--- src/rtl/seq_reg_controller_if.sv ---
// Bus between instruction decode (master) and the register/ALU sequencer (slave).
interface seq_reg_controller_if #(
    parameter int unsigned NREG  = 3,
    parameter int unsigned CNT_W = 4
) ();
    logic                      start;
    logic [2:0]                op;
    logic [$clog2(NREG)-1:0]   dst;
    logic [CNT_W-1:0]          count;
    logic                      mbit;
    logic [2*NREG-1:0]         treg;
    logic [1:0]                talu;
    logic                      mshr;
    logic                      busy;
    logic                      done;
    logic                      err;

    modport master (
        output start, op, dst, count, mbit,
        input  treg, talu, mshr, busy, done, err
    );

    modport slave (
        input  start, op, dst, count, mbit,
        output treg, talu, mshr, busy, done, err
    );
endinterface

--- src/rtl/seq_reg_controller.sv ---
// Multi-cycle control sequencer for the shift/add datapath.
// Drives NREG register controls plus ALU op, runs SHL and shift-add MUL sequences
// from an iteration count, start/busy/done handshake, err pulse on illegal requests.
// Optional feature macro: CTRL_MUL_EN (enables op 110 MUL; otherwise 110 is reserved).
module seq_reg_controller #(
    parameter int unsigned NREG  = 3,
    parameter int unsigned CNT_W = 4
) (
    input logic                 clock,
    input logic                 reset,
    seq_reg_controller_if.slave bus
);
    localparam int unsigned DST_W = $clog2(NREG);

    localparam logic [1:0] TREG_CLEAR  = 2'b00;
    localparam logic [1:0] TREG_LOAD   = 2'b01;
    localparam logic [1:0] TREG_HOLD   = 2'b10;
    localparam logic [1:0] TREG_SHIFTL = 2'b11;

    localparam logic [1:0] ALU_ADD  = 2'b00;
    localparam logic [1:0] ALU_SUB  = 2'b01;
    localparam logic [1:0] ALU_PASS = 2'b10;

    localparam logic [2:0] OP_NOP  = 3'b000;
    localparam logic [2:0] OP_CLR  = 3'b001;
    localparam logic [2:0] OP_LD   = 3'b010;
    localparam logic [2:0] OP_ADD  = 3'b011;
    localparam logic [2:0] OP_SUB  = 3'b100;
    localparam logic [2:0] OP_SHL  = 3'b101;
    localparam logic [2:0] OP_MUL  = 3'b110;
    localparam logic [2:0] OP_RSVD = 3'b111;

    typedef enum logic [1:0] {StIdle, StExec, StAddStep, StShiftStep} state_e;

    state_e             state_q;
    logic [2:0]         op_q;
    logic [DST_W-1:0]   dst_q;
    logic [CNT_W-1:0]   cnt_q;
    logic               illegal_q;

    logic               req_mul_op;
    logic               req_rsvd;
    logic               req_bad_dst;
    logic               req_illegal;

`ifdef CTRL_MUL_EN
    assign req_mul_op = (bus.op == OP_MUL);
    assign req_rsvd   = (bus.op == OP_RSVD);
`else
    assign req_mul_op = 1'b0;
    assign req_rsvd   = (bus.op == OP_RSVD) || (bus.op == OP_MUL);
    // mbit has no consumer without the multiply sequence
    logic unused_mbit;
    assign unused_mbit = bus.mbit;
`endif

    // NOP never touches a register, so its dst is never out of range
    assign req_bad_dst = (bus.op != OP_NOP) && (int'(bus.dst) >= int'(NREG));
    assign req_illegal = req_rsvd || req_bad_dst;

    // Sequencer state, latched request fields and iteration down-counter
    always_ff @(posedge clock) begin
        if (reset) begin
            state_q   <= StIdle;
            op_q      <= OP_NOP;
            dst_q     <= '0;
            cnt_q     <= '0;
            illegal_q <= 1'b0;
        end else begin
            unique case (state_q)
                StIdle: begin
                    if (bus.start) begin
                        op_q      <= bus.op;
                        dst_q     <= bus.dst;
                        cnt_q     <= bus.count;
                        illegal_q <= req_illegal;
                        // Illegal or zero-count requests collapse to a single EXEC cycle
                        if (req_illegal || bus.count == '0) begin
                            state_q <= StExec;
                        end else if (bus.op == OP_SHL) begin
                            state_q <= StShiftStep;
                        end else if (req_mul_op) begin
                            state_q <= StAddStep;
                        end else begin
                            state_q <= StExec;
                        end
                    end
                end
                StExec: begin
                    state_q <= StIdle;
                end
`ifdef CTRL_MUL_EN
                StAddStep: begin
                    state_q <= StShiftStep;
                end
`endif
                StShiftStep: begin
                    cnt_q <= cnt_q - CNT_W'(1);
                    if (cnt_q == CNT_W'(1)) begin
                        state_q <= StIdle;
`ifdef CTRL_MUL_EN
                    end else if (op_q == OP_MUL) begin
                        state_q <= StAddStep;
`endif
                    end else begin
                        state_q <= StShiftStep;
                    end
                end
                default: begin
                    state_q <= StIdle;
                end
            endcase
        end
    end

    logic [2*NREG-1:0] treg;
    logic [1:0]        dst_code;
    logic [1:0]        talu;
    logic              mshr;
    logic              done;
    logic              err;

    // Control decode from registered state; ADDSTEP also looks at the live mbit
    always_comb begin
        treg     = {NREG{TREG_HOLD}};
        dst_code = TREG_HOLD;
        talu     = ALU_ADD;
        mshr     = 1'b0;
        done     = 1'b0;
        err      = 1'b0;
        unique case (state_q)
            StIdle: begin
            end
            StExec: begin
                done = 1'b1;
                err  = illegal_q;
                if (!illegal_q) begin
                    unique case (op_q)
                        OP_CLR: dst_code = TREG_CLEAR;
                        OP_LD: begin
                            dst_code = TREG_LOAD;
                            talu     = ALU_PASS;
                        end
                        OP_ADD: begin
                            dst_code = TREG_LOAD;
                            talu     = ALU_ADD;
                        end
                        OP_SUB: begin
                            dst_code = TREG_LOAD;
                            talu     = ALU_SUB;
                        end
                        // NOP, and SHL/MUL with count=0, hold everything
                        default: dst_code = TREG_HOLD;
                    endcase
                end
            end
`ifdef CTRL_MUL_EN
            StAddStep: begin
                dst_code = bus.mbit ? TREG_LOAD : TREG_HOLD;
            end
`endif
            StShiftStep: begin
                dst_code = TREG_SHIFTL;
                done     = (cnt_q == CNT_W'(1));
`ifdef CTRL_MUL_EN
                mshr     = (op_q == OP_MUL);
`endif
            end
            default: begin
            end
        endcase
        for (int i = 0; i < int'(NREG); i++) begin
            if (int'(dst_q) == i) begin
                treg[2*i +: 2] = dst_code;
            end
        end
    end

    assign bus.treg = treg;
    assign bus.talu = talu;
    assign bus.mshr = mshr;
    assign bus.busy = (state_q != StIdle);
    assign bus.done = done;
    assign bus.err  = err;
endmodule

--- src/flat_wrapper.sv ---
// flat-port wrapper written by rule: the top's interface ports become plain ports
module seq_reg_controller_flat 
#(
    parameter int unsigned NREG  = 3,
    parameter int unsigned CNT_W = 4
)
  (clock, reset, bus_start, bus_op, bus_dst, bus_count, bus_mbit, bus_treg, bus_talu, bus_mshr, bus_busy, bus_done, bus_err);
  seq_reg_controller_if #(.NREG(NREG), .CNT_W(CNT_W)) bus_i ();
  input logic clock;
  input logic reset;
  input wire logic [$bits(bus_i.start)-1:0] bus_start;
  input wire logic [$bits(bus_i.op)-1:0] bus_op;
  input wire logic [$bits(bus_i.dst)-1:0] bus_dst;
  input wire logic [$bits(bus_i.count)-1:0] bus_count;
  input wire logic [$bits(bus_i.mbit)-1:0] bus_mbit;
  output wire logic [$bits(bus_i.treg)-1:0] bus_treg;
  output wire logic [$bits(bus_i.talu)-1:0] bus_talu;
  output wire logic [$bits(bus_i.mshr)-1:0] bus_mshr;
  output wire logic [$bits(bus_i.busy)-1:0] bus_busy;
  output wire logic [$bits(bus_i.done)-1:0] bus_done;
  output wire logic [$bits(bus_i.err)-1:0] bus_err;
  assign bus_i.start = bus_start;
  assign bus_i.op = bus_op;
  assign bus_i.dst = bus_dst;
  assign bus_i.count = bus_count;
  assign bus_i.mbit = bus_mbit;
  assign bus_treg = bus_i.treg;
  assign bus_talu = bus_i.talu;
  assign bus_mshr = bus_i.mshr;
  assign bus_busy = bus_i.busy;
  assign bus_done = bus_i.done;
  assign bus_err = bus_i.err;
  seq_reg_controller #(.NREG(NREG), .CNT_W(CNT_W)) u_core (.clock(clock), .reset(reset), .bus(bus_i));
endmodule
--- config.mk ---
export PLATFORM = asap7
export DESIGN_NAME = seq_reg_controller_flat
export DESIGN_NICKNAME = d
export VERILOG_FILES = /design/src/rtl/seq_reg_controller_if.sv /design/src/rtl/seq_reg_controller.sv /design/src/flat_wrapper.sv
export SDC_FILE = /design/constraint.sdc
export NUM_CORES = 1
export LEC_CHECK = 0
export BUFFER_PORTS_ARGS = -buffer_cell BUFx2_ASAP7_75t_R
export CAP_MARGIN = 10
export CORE_ASPECT_RATIO = 1.1
export CORE_MARGIN = 0.75
export CORE_UTILIZATION = 50
export CORNER = BC
export DETAILED_ROUTE_END_ITERATION = 7
export PLACE_DENSITY_LB_ADDON = 0.05
export SYNTH_ARGS = -nofsm -noshare
export SYNTH_HDL_FRONTEND = slang
export SYNTH_SLANG_ARGS = --single-unit
--- constraint.sdc ---
# times in ps, capacitances in fF
create_clock -name clock -period 420 [get_ports clock]
set_input_delay 84 -clock clock [delete_from_list [all_inputs] [get_ports clock]]
set_output_delay 84 -clock clock [all_outputs]
set_load 2 [all_outputs]
[Yosys cells after proc, flatten, opt, wreduce, memory -nomap -nowiden]
Cells that the tools add are included.
Word-level totals
  register bits: 12
Cells by class
  $add $sub $neg: 1
  $lt $le $gt $ge: 1
  reduce and logical (&&, ||, !) cells: 13
  equal/unequal tests: 13
  mux-type cells: 18
Operators by type and width (number)
  2-to-1 mux 2 bit: 10
  case mux 2 bit (2 select lines): 4
  == test 3 bit (second input constant): 4
  case mux 4 bit (2 select lines): 1
  == test 2 bit (second input constant): 3
  == test 3 x 2 -> 1 bit (second input constant): 2
  == test 4 x 1 -> 1 bit (second input constant): 1
  zero test 2 bit: 2
  zero test 4 bit: 1
  2-to-1 mux 4 bit: 1
  AND reduction 2 bit: 2
  nonzero test 2 bit: 2
  subtractor 4 x 1 -> 4 bit (second input constant): 1
  == test 3 x 1 -> 1 bit (second input constant): 1
  logical OR 1 bit: 3
  nonzero test 3 bit: 1
  OR reduction 3 bit: 1
  == test 2 x 1 -> 1 bit (second input constant): 1
  greater-or-equal comparator 2 bit (second input constant): 1
  inequality test 2 bit (second input constant): 1
  case mux 1 bit (2 select lines): 1
  logical AND 1 bit: 1
  2-to-1 mux 1 bit: 1

[Longest topological paths before layout]
  word-level depth: 7
  gate-level depth with buffers: 6

[Worst setup path before layout]
Ideal clock, no wire load.
  path kind: register -> output
  start point: reg u_core.state_q[0]
  end point: out bus_treg[1]
  setup slack: 201.4 ps
  path buffers: 0
  required time: 336.0 ps
  arrival: 134.6 ps
  stages on the path, launching flop included: 5
  path through: DFFHQNx1 INVx3 AND3x1 OAI21x1 OR3x1
On the way
  longest elaborated chain between the ends: 3
  elaborated cells between the ends (all ways): 4
  those cells by class: 2 x eq/ne; 2 x mux
RTL lines
  start: declaration: line seq_reg_controller.sv:35  | state_e state_q;
  start signal: assignment: line seq_reg_controller.sv:64  | state_q <= StIdle;
  start signal: assignment: line seq_reg_controller.sv:79  | state_q <= StExec;
  start signal: assignment: line seq_reg_controller.sv:81  | state_q <= StShiftStep;
  == test 2 bit / == test 2 x 1 -> 1 bit (equally long branches): line seq_reg_controller.sv:131  | unique case (state_q)
  case mux 2 bit (2 select lines) (*): line seq_reg_controller.sv:131
  2-to-1 mux 2 bit (*): line seq_reg_controller.sv:173  | if (int'(dst_q) == i) begin
  end: declaration: line flat_wrapper.sv:16  | output wire logic [$bits(bus_i.treg)-1:0] bus_treg;
Every way passes the cells marked *; elsewhere a longest branch is shown, timed or not.

[Worst setup path in the final report]
  start point: reg u_core.state_q[1]
  end point: out bus_treg[2]
Same word-level chain as after synthesis.

==> reports/metrics.yaml <==
outcome: "complete, no violations"
wl_m3_um: 86
synthFlopType: "DFFHQNx1"
worstHoldPathCells: 2
hold_class: "flip-flop to flip-flop"
ir_worst_vdd_uv: 2120
rsz0062_at_grt: "false"
finalWirelength_um: 194
yosysUniqueCellTypes: 27
numCtsBuffers: 3
hold_violations: 0
rows: 17
hp-start: "u_core.cnt_q[2]"
grt.overflow.total: 0
yosys.area.top_type_share: 0.318
drive_above_1_share: 0.421
r2r_start: "u_core.state_q[1]"
clock_path_buffers: 2
arrival_ps: 194
setup_violations: 0
synth_nets: 104
cap_violations: 0
fin_skew_ps: 2.43
pwr_density_cell_nw_per_um2: 8060
fin_area_um2: 13.6
period_needed_ps: 278
fmax_ghz: 3.60
async_reset_ff_frac: 0
core-area_um2: 20.3
grtUsageTotal: 0.0674
grt_max_degree: 11
ys_ff_latch: 12
report.final.slew_viol_count: 0
timing.hold.ws_ps: 52.1
worst_pin_slew_ps: 67.2
cp-start-kind: "flip-flop"
hold_buffers: 0
antenna_cells: 0
drc_errors: 0
routabilityCongestion: 0.492
wl_per_cell_um: 1.31
drt_iter0_markers: 25
fin_setup_tns_ps: 0
cts.sinks: 12
r2r-end: "u_core.illegal_q"
die_x_um: 5.97
hold_end: "u_core.cnt_q[2]"
place_inst: 144
timing.final.crit_share: 0.662
routed_via_density: 6.22
crit_type: "flip-flop to primary output"
ant_nets: 0
endpoint_kind: "primary output"
clock_latency_ps: 31
ys_warn_count: 1
place_area_um2: 13.2
syn2layout_area_growth_pct: 23.3
required_ps: 336
ctsResizeCount: 0
synthCells: 91
synthesis.area_um2: 11.0
die_y_um: 6.42
htreeDepth: 1
yosysSeqAreaShare: 0.318
start_util: 0.541
port_buffers: 22
io_pins: 25
cts_tree: "done"
avgSynthCellArea_um2: 0.121
cp_max_fo: 10
postCtsSetupBuffers: 0
post-synth-top-area-cell: "DFFHQNx1"
instances_no_fill: 148
m4_length_um: 18
dp_hpwl_um: 163
reg2reg_depth: 4
p_leak_uw: 0.00822
slew-limit-headroom: 0.790
cts.reportedPaths.clkPinSlew_ps: 19
vias: 920
top_layer: "M5"
die_area_um2: 38.3
synth_area_leaders: "DFFHQNx1, OA211x2, AO21x1, OR3x1, AND3x1"
nNetsFinal: 128
cts_root_buf: "BUFx2"
grt_pass1_vias: 842
grt_pass1_wl_um: 329
wl_m2_um: 80
fillCellCount: 130
first_pass_iters: 2
rrSetupSlack_ps: 255
==> worst max-delay path, stage by stage (launching register included) <==
cell and delay (ps):
DFFHQNx1 64, INVx1 26, OA21x2 21, OA21x2 18
AND3x1 18, BUFx2 15
==> kinds of logic (layout without fill, tap and decap cells) <==
family,Yosys count,count (layout),share of synthesized area
AND/OR/NAND/NOR,32,32,0.276
AO/OA/AOI/OAI,31,31,0.308
buffers and inverters,14,37,0.0796
flip-flops,12,12,0.318
other,1,1,0.00398
XOR/XNOR,1,1,0.0146
==> registers in the layout (all words and copies together), names as in the netlist <==
| register | cells |
|---|---|
| u_core.state_q | 2 |
| u_core.op_q | 3 |
| u_core.cnt_q | 4 |
| u_core.illegal_q | 1 |
| u_core.dst_q | 2 |
==> area by class of cell <==
type | instances | area [um2] | share of cell area
clock buffers | 4 | 0.335 | 0.0247
inverters | 11 | 0.510 | 0.0376
multi-input cells | 64 | 6.58 | 0.485
flip-flops and latches | 12 | 3.50 | 0.258
well taps | 34 | 0.991 | 0.0731
tie cells | 1 | 0.0437 | 0.00323
repair buffers | 22 | 1.60 | 0.118
==> stage by stage <==
step            util  power, uW  setup slack [ps]
6_report       0.667        109               142
4_1_cts        0.667        109               142
3_5_place_dp   0.651       79.7               178
2_1_floorplan      -       74.1               201
3_3_place_gp   0.651       79.4               179
5_1_grt        0.667        112               132
==> per-layer routing <==
metal | global-route usage | vias up
M5 | 0.0299 | 0
M1 | - | 373
M6 | 0 | 0
M7 | 0 | -
M3 | 0.126 | 52
M2 | 0.144 | 485
M4 | 0.0306 | 10
==> how the worst max path moves through the flow <==
stage,depth (start not counted),slack [ps],startpoint,endpoint
after global placement,5,179,u_core.state_q[1],bus_treg[0]
after floorplan,4,201,u_core.state_q[0],bus_treg[1]
after CTS,5,142,u_core.state_q[1],bus_treg[2]
after global routing,5,132,u_core.state_q[1],bus_treg[0]
final,5,142,u_core.state_q[1],bus_treg[2]
after detailed placement,5,178,u_core.state_q[1],bus_treg[2]
==> cell usage in the layout, fill, tap and decap left out <==
cell	count
AND2x4	1
AO21x1	9
AOI22x1	1
OR4x1	2
OR3x2	2
OAI21x1	2
AND3x2	2
BUFx2	25
AND4x1	2
AO32x1	1
INVx1	10
NAND2x2	1
BUFx4f	1
XOR2x2	1
DFFHQNx1	12
AOI21x1	5
AND3x1	7
NOR2x1	1
NAND2x1	3
OA21x2	4
OR3x1	9
AOI211x1	1
OA211x2	8
AND2x2	1
OR2x2	1
INVx3	1
TIELOx1	1
==> where the power goes <==
| part | internal, uW | switching, uW |
|---|---|---|
| logic | 14.0 | 12.7 |
| clock network | 15.3 | 15.7 |
| registers | 47.0 | 4.50 |
==> cell usage after synthesis, drive strengths merged, types with 2 or more instances <==
cell    instances
BUF             3
OR3            11
AND2            2
OA21            4
AND4            2
DFFHQN         12
AOI21           5
OAI21           2
OA211           8
OR4             2
NAND2           4
AO21            9
AND3            9
INV            11
(Power assumes the default switching activity.)
